--- src/rtl/hazard_ctrl.sv ---
// rtl/hazard_ctrl.sv - pipeline stall/flush/multiply sequencer for the 5-stage MIPS core (optional HAZARD_PERF_CNT_EN)
module hazard_ctrl #(
  parameter int MUL_LAT = 4,
  parameter int CNT_W   = 32
) (
  input  logic       clk_i,
  input  logic       rst_i,
  input  logic       start_i,
  input  logic       IDEX_memread_i,
  input  logic [4:0] IDEX_rt_i,
  input  logic [4:0] IFID_rs_i,
  input  logic [4:0] IFID_rt_i,
  input  logic       IFID_mul_i,
  input  logic       branch_taken_i,
  output logic       pc_write_o,
  output logic       IFID_write_o,
  output logic       IDEX_bubble_o,
  output logic       IFID_flush_o,
  output logic       mul_start_o,
  output logic       mul_valid_o,
  output logic       busy_o
`ifdef HAZARD_PERF_CNT_EN
  ,
  output logic [CNT_W-1:0] stall_cnt_o,
  output logic [CNT_W-1:0] flush_cnt_o
`endif
);

  // Wait counter only has to hold MUL_LAT-1, so it never wraps.
  localparam int CW = $clog2(MUL_LAT);

  // Illegal parameter values stop elaboration.
  if (MUL_LAT < 2 || MUL_LAT > 15 || CNT_W < 1) begin : g_param_check
    $error("hazard_ctrl: MUL_LAT must be 2..15 and CNT_W at least 1");
  end

  typedef enum logic [1:0] {
    ST_IDLE     = 2'd0,
    ST_RUN      = 2'd1,
    ST_MUL_WAIT = 2'd2
  } state_e;

  state_e        state_q, state_d;
  logic [CW-1:0] cnt_q, cnt_d;
  logic          lu;

  // Load in EX feeding ID: forwarding cannot cover it, so ID must wait one cycle.
  assign lu = IDEX_memread_i && (IDEX_rt_i != 5'd0) &&
              ((IDEX_rt_i == IFID_rs_i) || (IDEX_rt_i == IFID_rt_i));

  // State and multiply wait counter.
  always_ff @(posedge clk_i or posedge rst_i) begin
    if (rst_i) begin
      state_q <= ST_IDLE;
      cnt_q   <= '0;
    end else begin
      state_q <= state_d;
      cnt_q   <= cnt_d;
    end
  end

  // Next state and pipeline controls; the default is a stall with everything else quiet.
  always_comb begin
    state_d       = state_q;
    cnt_d         = cnt_q;
    pc_write_o    = 1'b0;
    IFID_write_o  = 1'b0;
    IDEX_bubble_o = 1'b1;
    IFID_flush_o  = 1'b0;
    mul_start_o   = 1'b0;
    mul_valid_o   = 1'b0;
    unique case (state_q)
      ST_IDLE: begin
        if (start_i) state_d = ST_RUN;
      end
      ST_RUN: begin
        if (lu) begin
          // Stall only; branch/multiply in ID are re-seen next cycle.
          state_d = ST_RUN;
        end else if (IFID_mul_i) begin
          mul_start_o = 1'b1;
          cnt_d       = CW'(MUL_LAT - 1);
          state_d     = ST_MUL_WAIT;
        end else begin
          pc_write_o    = 1'b1;
          IFID_write_o  = 1'b1;
          IDEX_bubble_o = 1'b0;
          IFID_flush_o  = branch_taken_i;
        end
      end
      ST_MUL_WAIT: begin
        if (cnt_q != '0) begin
          cnt_d = cnt_q - CW'(1);
        end else begin
          // Release: the multiply leaves ID now, so RUN will not see it again.
          pc_write_o    = 1'b1;
          IFID_write_o  = 1'b1;
          IDEX_bubble_o = 1'b0;
          mul_valid_o   = 1'b1;
          state_d       = ST_RUN;
        end
      end
      default: begin
        state_d = ST_IDLE;
        cnt_d   = '0;
      end
    endcase
  end

  assign busy_o = (state_q != ST_RUN);

`ifdef HAZARD_PERF_CNT_EN
  logic [CNT_W-1:0] stall_cnt_q, flush_cnt_q;
  logic             stall_inc, flush_inc;

  assign stall_inc = !pc_write_o && (state_q != ST_IDLE);
  assign flush_inc = IFID_flush_o;

  // Saturating stall and flush event counters.
  always_ff @(posedge clk_i or posedge rst_i) begin
    if (rst_i) begin
      stall_cnt_q <= '0;
      flush_cnt_q <= '0;
    end else begin
      if (stall_inc && (stall_cnt_q != '1)) stall_cnt_q <= stall_cnt_q + CNT_W'(1);
      if (flush_inc && (flush_cnt_q != '1)) flush_cnt_q <= flush_cnt_q + CNT_W'(1);
    end
  end

  assign stall_cnt_o = stall_cnt_q;
  assign flush_cnt_o = flush_cnt_q;
`endif

endmodule

--- config.mk ---
export PLATFORM = asap7
export DESIGN_NAME = hazard_ctrl
export DESIGN_NICKNAME = d
export VERILOG_FILES = /design/src/rtl/hazard_ctrl.sv
export SDC_FILE = /design/constraint.sdc
export NUM_CORES = 1
export LEC_CHECK = 0
export BUFFER_PORTS_ARGS = -buffer_cell BUFx4_ASAP7_75t_R
export CAP_MARGIN = 0
export CORE_AREA = 1 1 5.1 5.3
export CORNER = TC
export CTS_CLUSTER_SIZE = 25
export DETAILED_ROUTE_END_ITERATION = 6
export DIE_AREA = 0 0 6.1 6.3
export PLACE_DENSITY = 0.69
export SETUP_SLACK_MARGIN = 5.0
export SKIP_CTS_REPAIR_TIMING = 1
export SLEW_MARGIN = 15
export SYNTH_ARGS = -nofsm -noshare
export SYNTH_HDL_FRONTEND = slang
export SYNTH_SLANG_ARGS = --single-unit
--- constraint.sdc ---
# times in ps, capacitances in fF
create_clock -name clk_i -period 580 [get_ports clk_i]
set_clock_uncertainty 5 [all_clocks]
set_input_delay 29 -clock clk_i [delete_from_list [all_inputs] [get_ports clk_i]]
set_output_delay 29 -clock clk_i [all_outputs]
set_load 3 [all_outputs]
==> reports/summary.txt, run 1 <==
LAYOUT
------------------------------------------------------------------------------------------
Ratio of cells with drive above 1 in the final layout .......................       66.23%
# fillers ...................................................................           99
Area taken by flip-flops and latches ........................................   1.516 um^2
Design area .................................................................   9.725 um^2
Post-layout net count .......................................................          100
Number of antenna diodes ....................................................            0
Combined area of the multi-input logic cells ................................   3.878 um^2
Layout overhead on the synthesized area .....................................       61.11%

CLOCK TREE
------------------------------------------------------------------------------------------
CTS tree ....................................................................        built
Insertion delay of the later-clocked pin in the worst-skew pair .............        35 ps
Clk sinks ...................................................................            4
Clock edge transition at the registers on the reported setup and hold paths .        10 ps
Clock Tree Buf Depth ........................................................            2
CTS buffer count ............................................................            3
Root Driver ................................................................. BUFx2_ASAP7_75t_R
Max H-tree Level ............................................................            1

TIMING
------------------------------------------------------------------------------------------
Number of slew-limit violations in the final report .........................            0
Final-layout setup total negative slack .....................................         0 ps
Unrepaired setup endpoints after global routing .............................        false
Pin slew with the least headroom to its limit ...............................     46.58 ps
Final setup violating endpoints .............................................            0
Final critical-path required period .........................................     273.5 ps
Final hold viol count .......................................................            0
Normalized max-slew margin ..................................................       85.44%
Maximum clock rate ..........................................................    3.656 GHz
Post-route worst hold slack .................................................    0.5113 ps
Final period utilization ....................................................       47.16%

CRITICAL PATH
------------------------------------------------------------------------------------------
Required time of the critical path ..........................................       546 ps
Critical Path Start Type ....................................................         flop
Chain of cells forming the critical path .................................... INVx1, AND2x2, AND3x1, OR2x2, BUFx4
Worst Path Class, Setup .....................................................      reg2out
Slowest CP cell ............................................................. DFFASRHQNx1_ASAP7_75t_R
Signal arrival time at the worst endpoint ...................................       240 ps
Crit path capture type ...................................................... primary output
Critical Path Max Stage Delay ...............................................        68 ps
Largest fanout on the critical path .........................................            4

POWER AND IR DROP
------------------------------------------------------------------------------------------
Standby leakage power .......................................................     7.913 nW
Worst IR drop on VDD ........................................................     1.772 mV
Cell Pwr Density ............................................................ 7324 nW/um^2

SYNTHESIS
------------------------------------------------------------------------------------------
Proportion of synthesized flip-flops having asynchronous set or reset .......       100.0%
Count of mapped cells out of synthesis ......................................           47
Synth unique cells ..........................................................           21
YS warnings .................................................................            1
Synth Flop Type ............................................................. DFFASRHQNx1_ASAP7_75t_R
Mean area per synthesized cell ..............................................  0.1284 um^2
Post-synthesis instance area ................................................   6.036 um^2
Post-synthesis sequential area ratio ........................................       25.12%
Synthesized flop and latch total ............................................            4

DIE
------------------------------------------------------------------------------------------
Effective utilization at floorplan ..........................................       36.80%
Area of the placeable core ..................................................   16.40 um^2
Row Count ...................................................................           15
Die H .......................................................................     6.300 um
Die boundary width ..........................................................     6.100 um
Boundary pin count ..........................................................           28
Die Area ....................................................................   38.43 um^2

PLACED DESIGN
------------------------------------------------------------------------------------------
Placement Cell Area .........................................................   9.506 um^2
Routability congestion estimate .............................................       0.4688
Number of input and output port buffers inserted ............................           27
HPWL after detailed placement ...............................................     120.4 um

GLOBAL ROUTING
------------------------------------------------------------------------------------------
Via count of the first global-routing pass ..................................          530
Pin count of the biggest net entering global routing ........................            6
Congestion Overflow GR ......................................................            0
GRT Total Usage .............................................................       4.797%
Wire length of the first global-routing pass ................................       228 um

ROUTE
------------------------------------------------------------------------------------------
Total via count in the routed design ........................................          489
Residual DRC count ..........................................................            0
Detailed-route vias per instance ............................................        4.570
Post-DRT Antenna Nets .......................................................            0
Average routed wire per standard cell .......................................     1.206 um
Initial detailed-routing violation count ....................................            1
Number of iterations in the first detailed-routing pass .....................            2
Total routed wirelength .....................................................       129 um

MIN PATH
------------------------------------------------------------------------------------------
Hold Path Class .............................................................     in2async

FLOW RUN
------------------------------------------------------------------------------------------
Number of max-capacitance violations reported ...............................            0

OUTCOME
------------------------------------------------------------------------------------------
Status ...................................................................... complete, no violations

==> final timing paths <==
| check | from | to | slack (ps) | cells after the start |
|---|---|---|---|---|
| setup / recovery | state_q[0]$_DFFE_PP0P_ | pc_write_o | 306 | 5 |
| hold / removal | rst_i | state_q[0]$_DFFE_PP0P_ | 0.5 | 2 |
| setup reg to reg | state_q[0]$_DFFE_PP0P_ | cnt_q[0]$_DFFE_PP0P_ | 373 | 4 |
| hold reg to reg | cnt_q[1]$_DFFE_PP0P_ | cnt_q[1]$_DFFE_PP0P_ | 84 | 2 |
| max in group asynchronous | rst_i | state_q[1]$_DFFE_PP0P_ | 557 | 2 |
| min in group clk_i | IFID_mul_i | state_q[0]$_DFFE_PP0P_ | 28 | 3 |
==> where the power goes <==
| group | switching (mW) | internal (mW) | leakage (nW) |
|---|---|---|---|
| combinational | 0.0181 | 0.0266 | 7.00 |
| sequential | 0.00382 | 0.0142 | 0.706 |
| clock | 0.00329 | 0.00519 | 0.205 |
| total | 0.0252 | 0.0460 | 7.91 |
==> placed cells by master, fill, tap and decap left out, types with 2 or more instances in the layout <==
cell type,count
AND2x2_ASAP7_75t_R,3
AND3x1_ASAP7_75t_R,2
AO21x1_ASAP7_75t_R,3
BUFx2_ASAP7_75t_R,3
BUFx4_ASAP7_75t_R,27
DFFASRHQNx1_ASAP7_75t_R,4
INVx1_ASAP7_75t_R,7
OA21x2_ASAP7_75t_R,2
OR5x1_ASAP7_75t_R,2
TIEHIx1_ASAP7_75t_R,4
XOR2x2_ASAP7_75t_R,10
==> cells by family after synthesis <==
group | share of synthesized area, %
AOI/OAI and AO/OA | 12.08
xor gates and xnor gates | 26.57
buffers and inverters | 9.903
DFF | 25.12
other | 0.7246
and+or+nand+nor | 25.60
==> stage by stage <==
stage	worst slack [ps]	power, mW	utilization (%)	cells
6_report	306.5	0.07122	59.29	107
5_1_grt	296.9	0.07415	59.29	107
4_1_cts	306.5	0.07160	59.29	107
3_5_place_dp	311.5	0.06316	57.96	104
3_3_place_gp	312.5	0.06285	57.96	104
2_1_floorplan	339.2	0.05083	-	50
==> synth_stat cells, drive strengths merged (2+ instances only) <==
cell | n | area, um^2
OR5 | 3 | 0.3645
BUF | 3 | 0.2916
DFFASRHQN | 4 | 1.516
AND2 | 3 | 0.2624
OA21 | 2 | 0.2041
XOR2 | 10 | 1.604
OR2 | 2 | 0.2041
AO21 | 4 | 0.3645
INV | 7 | 0.3062
AND3 | 3 | 0.2770
==> critical path, delay by kind of cell (launching register included) <==
kind	cells	cell delay, ps
AND/OR/NAND/NOR	3	84
buffers and inverters	2	52
flip-flops	1	68
==> final cells by class <==
type	count	share of cell area, %
Sequential cell	4	15.59
Clock buffer	3	2.249
Inverter	7	3.148
Tap cell	30	8.996
Tie cell	4	1.799
Timing Repair Buffer	27	28.34
Multi-Input combinational cell	32	39.88
==> routing by layer <==
| layer | wire (um) | part of all wire [%] | global-route usage, % | vias up |
|---|---|---|---|---|
| M1 | - | - | - | 210 |
| M2 | 43 | 33 | 8.462 | 233 |
| M3 | 56 | 43 | 8.544 | 35 |
| M4 | 18 | 14 | 2.867 | 11 |
| M5 | 10 | 7.8 | 4.026 | 0 |
| M6 | 0 | 0 | 0 | 0 |
| M7 | 0 | 0 | 0 | - |
==> registers in the layout (all words and copies together), names as in the netlist <==
name     flops
cnt_q        2
state_q      2
Power figures use the tool's default switching activity.
==> inputs of run 2 (changes only) <==
ABC_AREA = 1   (was default)
CORE_AREA = default   (was 1 1 5.1 5.3)
CORE_MARGIN = 1   (was default)
CORE_UTILIZATION = 44   (was default)
DIE_AREA = default   (was 0 0 6.1 6.3)
PLACE_DENSITY = 0.76   (was 0.69)
clock period = 250 ps   (was 580 ps; I/O delays follow)
==> run 2 against run 1 <==
  * Clock power up 140%
  * Routed wire length up 37%
  * Hold slack better by 1.5 ps
  * Synthesized cell count up 62%
  * Largest power group unchanged
  * Largest cell class unchanged
  * Register-to-register slack worse by 370 ps
  * Non-clock buffer count up 4
  * First-iteration DRC count rose to 10 times the previous value
  * Design area up 41%
  * Sequential share of layout area down 4.6 points
  * Synthesized area up 52%
  * Count of clock-buffer cells in the layout unchanged
  * Via count up 42%
==> reports/summary.txt, run 2 <==
OUTCOME
------------------------------------------------------------------------------------------
Status ...................................................................... complete, no violations

SYNTHESIS
------------------------------------------------------------------------------------------
Post-synthesis sequential area ratio ........................................       16.48%   -8.6 points
Proportion of synthesized flip-flops having asynchronous set or reset .......       100.0%   unchanged
Synth top area share ........................................................       16.48%   -10 points
Synth Flop Type ............................................................. DFFASRHQNx1_ASAP7_75t_R
Mean area per synthesized cell ..............................................  0.1211 um^2   -5.7%
Top-count cell post-synth ................................................... INVx1_ASAP7_75t_R
Cell accounting for the most synthesized area ............................... DFFASRHQNx1_ASAP7_75t_R
Post-synthesis instance area ................................................   9.200 um^2   +52%
Top cells by area in the synthesized netlist ................................ DFFASRHQNx1_ASAP7_75t_R (16%), XOR2x2_ASAP7_75t_R (14%), XNOR2x2_ASAP7_75t_R (12%)
Fraction of the mapped netlist area in simple logic gates ...................       32.49%   +6.9 points
Synthesized-area fraction occupied by adder cells ...........................           0%   unchanged
Dominant combinational cell family by area after synthesis .................. simple AND/OR/NAND/NOR gates
Post-synthesis compound-gate area fraction ..................................       14.26%   +2.2 points
Count of mapped cells out of synthesis ......................................           76   +62%
Synthesized flop and latch total ............................................            4   unchanged
Most frequent cells after synthesis ......................................... INVx1_ASAP7_75t_R (10), XOR2x2_ASAP7_75t_R (8), NOR2x1_ASAP7_75t_R (7), XNOR2x2_ASAP7_75t_R (7)
Xor and xnor area share after synthesis .....................................       26.15%   -0.42 points
Synth unique cells ..........................................................           25   +19%
YS warnings .................................................................            1   unchanged

TIMING
------------------------------------------------------------------------------------------
Pin slew with the least headroom to its limit ...............................     59.46 ps   +12.88 ps
Final hold viol count .......................................................            0   unchanged
Final period utilization ....................................................       98.02%
Unrepaired setup endpoints after global routing .............................         true
Final critical-path required period .........................................     245.1 ps
Normalized max-slew margin ..................................................       81.42%   -4.0 points
Final setup violating endpoints .............................................            0   unchanged
Final-layout setup total negative slack .....................................         0 ps   unchanged
Number of slew-limit violations in the final report .........................            0   unchanged
Maximum clock rate ..........................................................    4.081 GHz

POWER AND IR DROP
------------------------------------------------------------------------------------------
Part of the total power dissipated in sequential elements ...................        18.5%   -6.8 points
Worst IR drop on VDD ........................................................     6.274 mV   +250%
Cell Pwr Density ............................................................ 17,550 nW/um^2   +140%
P_int .......................................................................    0.1323 mW   +190%
Proportion of power drawn by combinational gates ............................        73.1%   +10 points
Power share of the clock group ..............................................         8.3%   -3.6 points
Net Switching ...............................................................    0.1089 mW   +330%
Standby leakage power .......................................................     11.24 nW   +42%
Switching share of power ....................................................       45.15%   +9.7 points

LAYOUT
------------------------------------------------------------------------------------------
Final core utilization ......................................................       70.16%   +11 points
# fillers ...................................................................          113   +14%
Non-filler instance count after layout ......................................          143   +34%
Number of antenna diodes ....................................................            0   unchanged
Combined area of the multi-input logic cells ................................   6.984 um^2   +80%
Layout overhead on the synthesized area .....................................       49.44%
Commonest cells after routing, fill and taps aside .......................... BUFx4_ASAP7_75t_R (24), INVx1_ASAP7_75t_R (9), XOR2x2_ASAP7_75t_R (8)
Area taken by flip-flops and latches ........................................   1.516 um^2   unchanged
Post-layout net count .......................................................          134   +34%
Most common cell after layout, fill and taps aside .......................... BUFx4_ASAP7_75t_R
Largest registers ranked by flip-flop count ................................. cnt_q x2, state_q x2
Ratio of cells with drive above 1 in the final layout .......................       57.66%   -8.6 points

GLOBAL ROUTING
------------------------------------------------------------------------------------------
Wire length of the first global-routing pass ................................       292 um   +28%
Pin count of the biggest net entering global routing ........................            6   unchanged
GRT Total Usage .............................................................       5.297%   +0.50 points
Congestion Overflow GR ......................................................            0   unchanged
Via count of the first global-routing pass ..................................          718   +35%

CLOCK TREE
------------------------------------------------------------------------------------------
Root Driver ................................................................. BUFx2_ASAP7_75t_R
CTS buffer count ............................................................            3   unchanged
Max H-tree Level ............................................................            1   unchanged
Clock edge transition at the registers on the reported setup and hold paths .        12 ps   about the same
Clock Tree Buf Depth ........................................................            2   unchanged
Clk sinks ...................................................................            4   unchanged
CTS tree ....................................................................        built
Insertion delay of the later-clocked pin in the worst-skew pair .............        35 ps   about the same

DIE
------------------------------------------------------------------------------------------
Die H .......................................................................     6.572 um   +4.3%
Area of the placeable core ..................................................   19.60 um^2   +19%
Boundary pin count ..........................................................           28   unchanged
Die boundary width ..........................................................     6.572 um   +7.7%
Effective utilization at floorplan ..........................................       46.95%   +10 points
Row Count ...................................................................           16   +1
Die Area ....................................................................   43.19 um^2   +12%

ROUTE
------------------------------------------------------------------------------------------
Number of iterations in the first detailed-routing pass .....................            2   unchanged
Post-DRT Antenna Nets .......................................................            0   unchanged
Total via count in the routed design ........................................          696   +42%
Total routed wirelength .....................................................       177 um   +37%
Detailed-route vias per instance ............................................        4.867   +6.5%
Residual DRC count ..........................................................            0   unchanged
Average routed wire per standard cell .......................................     1.238 um   +2.7%
Initial detailed-routing violation count ....................................           10   +9

CRITICAL PATH
------------------------------------------------------------------------------------------
Signal arrival time at the worst endpoint ...................................       256 ps   +16 ps
Required time of the critical path ..........................................       261 ps   -285 ps
Critical Path Start Type ....................................................         flop
Worst Path Class, Setup .....................................................      reg2reg
Crit path capture type ......................................................         flop
Largest fanout on the critical path .........................................            4   unchanged

MIN PATH
------------------------------------------------------------------------------------------
Hold Path Class .............................................................     in2async

PLACED DESIGN
------------------------------------------------------------------------------------------
Routability congestion estimate .............................................       0.4987   +6.4%
HPWL after detailed placement ...............................................       157 um   +30%
Placed cells ................................................................          137   +32%
Number of input and output port buffers inserted ............................           27   unchanged

FLOW RUN
------------------------------------------------------------------------------------------
Number of max-capacitance violations reported ...............................            0   unchanged

-- run 2: changes by cell type in the layout (fill, tap and decap cells not counted), sizes merged, moves of 2 or more --
cell,delta
BUF,+4
OR3,+3
INV,+7
XOR2,-2
AO21,-2
OAI21,+4
OR2,-2
NAND3,+2
XNOR2,+7
OR5,-3
NOR2,+7
AOI21,+4
AND3,+2
NAND2,+5
-- run 2: worst max-delay path, cell delays in order, from the launching register on --
cell	delay, ps
DFFASRHQNx1_ASAP7_75t_R	72
INVx4_ASAP7_75t_R	17
NOR2x2_ASAP7_75t_R	14
AND3x4_ASAP7_75t_R	31
OR3x1_ASAP7_75t_R	38
INVx2_ASAP7_75t_R	12
OAI21x1_ASAP7_75t_R	19
AOI21x1_ASAP7_75t_R	18
-- run 2: cell families after synthesis --
kind of cell,Yosys count
DFF,4
AOI/OAI and AO/OA,12
buffers and inverters,16
and+or+nand+nor,28
other,1
xor gates and xnor gates,15
-- run 2: per-layer routing --
metal	routed length, um	vias to the layer above	track usage, %
M7	0	-	0
M6	0	0	0
M5	10	0	2.840
M4	20	11	2.772
M3	75	46	9.132
M2	71	338	11.49
M1	-	301	-
-- run 2: through the flow --
stage               power, mW  hold WS (ps)  setup WS (ps)  instance area (um^2)
floorplan              0.1659        -5.045         -2.292                 9.331
global placement       0.2046         21.47          14.92                 12.89
detailed placement     0.2062         21.93          10.33                 12.89
CTS                    0.2258        -14.18        -0.8320                 13.11
global route           0.2510         4.438         -4.010                 13.75
finish                 0.2413         1.975          4.946                 13.75
-- run 2: power by group through the flow --
stage | Clock (mW) | Combinational [mW] | Sequential, mW
after floorplan | 0 | 0.121 | 0.0446
after global routing | 0.0214 | 0.184 | 0.0455
after global placement | 0 | 0.161 | 0.0439
after CTS | 0.0196 | 0.162 | 0.0441
final | 0.0200 | 0.176 | 0.0447
after detailed placement | 0 | 0.162 | 0.0443
-- run 2: layout make-up --
cell class	instances	area share (%)
multi-input cells	55	50.80
tie cells	4	1.273
clock buffers	3	1.591
inverters	14	5.302
flip-flops and latches	4	11.03
repair buffers	31	23.22
well taps	32	6.787
-- run 2: worst paths after layout --
check / startpoint / to / slack [ps] / cells past startpoint
worst max-delay path: state_q[0]$_DFFE_PP0P_ / cnt_q[0]$_DFFE_PP0P_ / 5 / 7
worst min-delay path: rst_i / cnt_q[0]$_DFFE_PP0P_ / 2 / 3
worst max register to register: state_q[0]$_DFFE_PP0P_ / cnt_q[0]$_DFFE_PP0P_ / 5 / 7
worst min register to register: cnt_q[0]$_DFFE_PP0P_ / cnt_q[0]$_DFFE_PP0P_ / 65 / 1
max in group asynchronous: rst_i / state_q[0]$_DFFE_PP0P_ / 224 / 3
min in group clk_i: start_i / state_q[0]$_DFFE_PP0P_ / 20 / 4
==> inputs of run 3 (changes only) <==
ABC_AREA = default   (was 1)
CORE_AREA = 1 1 5.1 5.3   (was default)
CORE_MARGIN = default   (was 1)
CORE_UTILIZATION = default   (was 44)
DIE_AREA = 0 0 6.1 6.3   (was default)
PLACE_DENSITY = 0.71   (was 0.76)
==> run 3 against run 2 <==
  * Sequential cell count did not move
  * Setup slack improved by 3.9 ps
  * Non-clock buffer count did not move
  * Via count shrank 25%
  * First-iteration DRC count down 70%
  * Design area is 26% lower
  * Routed wire length shrank 24%
  * Utilization shrank 8.1 points
  * Hold slack improved by 0.13 ps
  * Fmax up 1.6%
  * Die area fell by 11%
  * Highest routed layer unchanged
==> reports/summary.txt, run 3 (synthesized netlist as in run 1, its figures left out) <==
CLOCK TREE
------------------------------------------------------------------------------------------
Clk sinks ...................................................................            4   unchanged
CTS tree ....................................................................        built
Max H-tree Level ............................................................            1   unchanged
Clock edge transition at the registers on the reported setup and hold paths .        10 ps   -2 ps
Insertion delay of the later-clocked pin in the worst-skew pair .............        34 ps   about the same
Clock Tree Buf Depth ........................................................            2   unchanged
CTS buffer count ............................................................            3   unchanged
Root Driver ................................................................. BUFx2_ASAP7_75t_R

CRITICAL PATH
------------------------------------------------------------------------------------------
Critical Path Start Type ....................................................         flop
Source of the worst register-to-register timing path ........................ state_q[0]$_DFFE_PP0P_
Register-to-register setup slack ............................................        50 ps   +45 ps
Largest fanout on the critical path .........................................            3   -1
Signal arrival time at the worst endpoint ...................................       224 ps   -32 ps
Required time of the critical path ..........................................       233 ps   -28 ps
Cell type group with the largest total delay on the critical path ........... simple AND/OR/NAND/NOR gates
Slowest CP cell ............................................................. DFFASRHQNx1_ASAP7_75t_R
Critical Path Max Stage Delay ...............................................        69 ps   -3 ps
FF-to-FF End ................................................................ cnt_q[0]$_DFFE_PP0P_
Chain of cells forming the critical path .................................... INVx2, AND2x4, AND3x2, OR2x2, BUFx4
Crit path capture type ...................................................... primary output
Worst Path Class, Setup .....................................................      reg2out
R2R cell count ..............................................................            5   -2
Buffering stage count on the worst path with inverters included .............            2   unchanged

ROUTE
------------------------------------------------------------------------------------------
Detailed-route vias per instance ............................................        4.703   -3.4%
Sum of M3 wire segment lengths after detailed routing .......................        62 um   -17%
Average routed wire per standard cell .......................................     1.207 um   -2.5%
Length of routed wiring on M2 ...............................................        39 um   -45%
Total routed wirelength .....................................................       134 um   -24%
Post-DRT Antenna Nets .......................................................            0   unchanged
Residual DRC count ..........................................................            0   unchanged
Initial detailed-routing violation count ....................................            3   -7
Number of iterations in the first detailed-routing pass .....................            2   unchanged
M4 wire len .................................................................        25 um   +25%
Uppermost layer routed ......................................................           M5
Total via count in the routed design ........................................          522   -25%

TIMING
------------------------------------------------------------------------------------------
Number of slew-limit violations in the final report .........................            0   unchanged
Final-layout setup total negative slack .....................................         0 ps   unchanged
Post-route worst hold slack .................................................     2.102 ps   +0.1275 ps
Normalized max-slew margin ..................................................       82.69%   +1.3 points
Final setup violating endpoints .............................................            0   unchanged
Minimum setup slack in the final design .....................................     8.889 ps   +3.943 ps
Unrepaired setup endpoints after global routing .............................         true
Final critical-path required period .........................................     241.1 ps   -3.943 ps
Final hold viol count .......................................................            0   unchanged
Pin slew with the least headroom to its limit ...............................     55.40 ps   -4.067 ps
Final period utilization ....................................................       96.44%   -1.6 points
Maximum clock rate ..........................................................    4.147 GHz   +1.6%

LAYOUT
------------------------------------------------------------------------------------------
Number of antenna diodes ....................................................            0   unchanged
Non-filler instance count after layout ......................................          111   -22%
Most common cell after layout, fill and taps aside .......................... BUFx4_ASAP7_75t_R
Final core utilization ......................................................       62.04%   -8.1 points
Layout overhead on the synthesized area .....................................       68.60%
Ratio of cells with drive above 1 in the final layout .......................       72.84%   +15 points
Largest registers ranked by flip-flop count ................................. cnt_q x2, state_q x2
Commonest cells after routing, fill and taps aside .......................... BUFx4_ASAP7_75t_R (27), XOR2x2_ASAP7_75t_R (10), INVx1_ASAP7_75t_R (5)
Design area .................................................................   10.18 um^2   -26%
Post-layout net count .......................................................          104   -22%

DIE
------------------------------------------------------------------------------------------
Die boundary width ..........................................................     6.100 um   -7.2%
Area of the placeable core ..................................................   16.40 um^2   -16%
Effective utilization at floorplan ..........................................       36.80%   -10 points
Boundary pin count ..........................................................           28   unchanged
Die H .......................................................................     6.300 um   -4.1%
Die Area ....................................................................   38.43 um^2   -11%
Row Count ...................................................................           15   -1

MIN PATH
------------------------------------------------------------------------------------------
Hold Path Class .............................................................     in2async

POWER AND IR DROP
------------------------------------------------------------------------------------------
Power share of the clock group ..............................................        10.8%   +2.5 points
Proportion of power drawn by combinational gates ............................        65.5%   -7.6 points
Net Switching ...............................................................   0.06308 mW   -42%
Part of the total power dissipated in sequential elements ...................        23.7%   +5.2 points
Standby leakage power .......................................................     8.537 nW   -24%
Switching share of power ....................................................       34.89%   -10 points
Cell Pwr Density ............................................................ 17,770 nW/um^2   +1.2%
Worst IR drop on VDD ........................................................     3.846 mV   -39%
P_int .......................................................................    0.1177 mW   -11%
Total power after layout ....................................................    0.1808 mW   -25%

GLOBAL ROUTING
------------------------------------------------------------------------------------------
Pin count of the biggest net entering global routing ........................            6   unchanged
Wire length of the first global-routing pass ................................       224 um   -23%
Via count of the first global-routing pass ..................................          572   -20%
Congestion Overflow GR ......................................................            0   unchanged
GRT Total Usage .............................................................       4.601%   -0.70 points

PLACED DESIGN
------------------------------------------------------------------------------------------
Placement Cell Area .........................................................   9.506 um^2   -26%
HPWL after detailed placement ...............................................       117 um   -25%
Number of input and output port buffers inserted ............................           27   unchanged
Routability congestion estimate .............................................       0.4661   -6.5%
Placed cells ................................................................          104   -24%
Setup slack at placement ....................................................     15.17 ps   +4.840 ps

OUTCOME
------------------------------------------------------------------------------------------
Status ...................................................................... complete, no violations

FLOW RUN
------------------------------------------------------------------------------------------
Number of max-capacitance violations reported ...............................            0   unchanged

run 3: cell types whose count changed in the layout (fill, tap and decap cells not counted), moves of 3 or more:
| cell | change |
|---|---|
| OR3x1_ASAP7_75t_R | -3 |
| XNOR2x2_ASAP7_75t_R | -7 |
| INVx1_ASAP7_75t_R | -4 |
| AOI21x1_ASAP7_75t_R | -4 |
| BUFx4_ASAP7_75t_R | +3 |
| NOR2x1_ASAP7_75t_R | -6 |
| NAND2x2_ASAP7_75t_R | -3 |
| OAI21x1_ASAP7_75t_R | -4 |
run 3: layout make-up:
class,instances,area (um^2)
clock buffer,3,0.2187
fill,103,6.226
inverter,7,0.3353
multi-input combinational,32,3.966
sequential,4,1.516
tap,30,0.8748
tie,4,0.1750
timing repair buffer,31,3.091
run 3: tightest hold or removal path, cell delays in order:
cell               delay, ps
BUFx2_ASAP7_75t_R         15
BUFx4_ASAP7_75t_R         24
INVx1_ASAP7_75t_R         17
run 3: power by group through the flow:
stage	registers [mW]	logic, mW	clock network (mW)
2_1_floorplan	0.0402	0.0777	0
3_3_place_gp	0.0422	0.104	0
3_5_place_dp	0.0421	0.104	0
4_1_cts	0.0419	0.104	0.0193
5_1_grt	0.0436	0.123	0.0208
6_report	0.0429	0.118	0.0195
run 3: worst max-delay path by stage:
stage	cells after the start	slack, ps	to	start
after detailed placement	7	15	IFID_write_o	IDEX_rt_i[4]
after CTS	5	-8	IFID_write_o	state_q[0]$_DFFE_PP0P_
after global placement	7	16	pc_write_o	IDEX_rt_i[4]
after global routing	5	2	pc_write_o	state_q[0]$_DFFE_PP0P_
after floorplan	5	33	pc_write_o	state_q[1]$_DFFE_PP0P_
final	5	9	IFID_write_o	state_q[0]$_DFFE_PP0P_
run 3: routing by layer:
metal / global-route usage, % / up-vias
M7: 0 / -
M6: 0 / 0
M5: 3.156 / 0
M4: 4.128 / 13
M3: 8.218 / 37
M2: 7.510 / 254
M1: - / 218
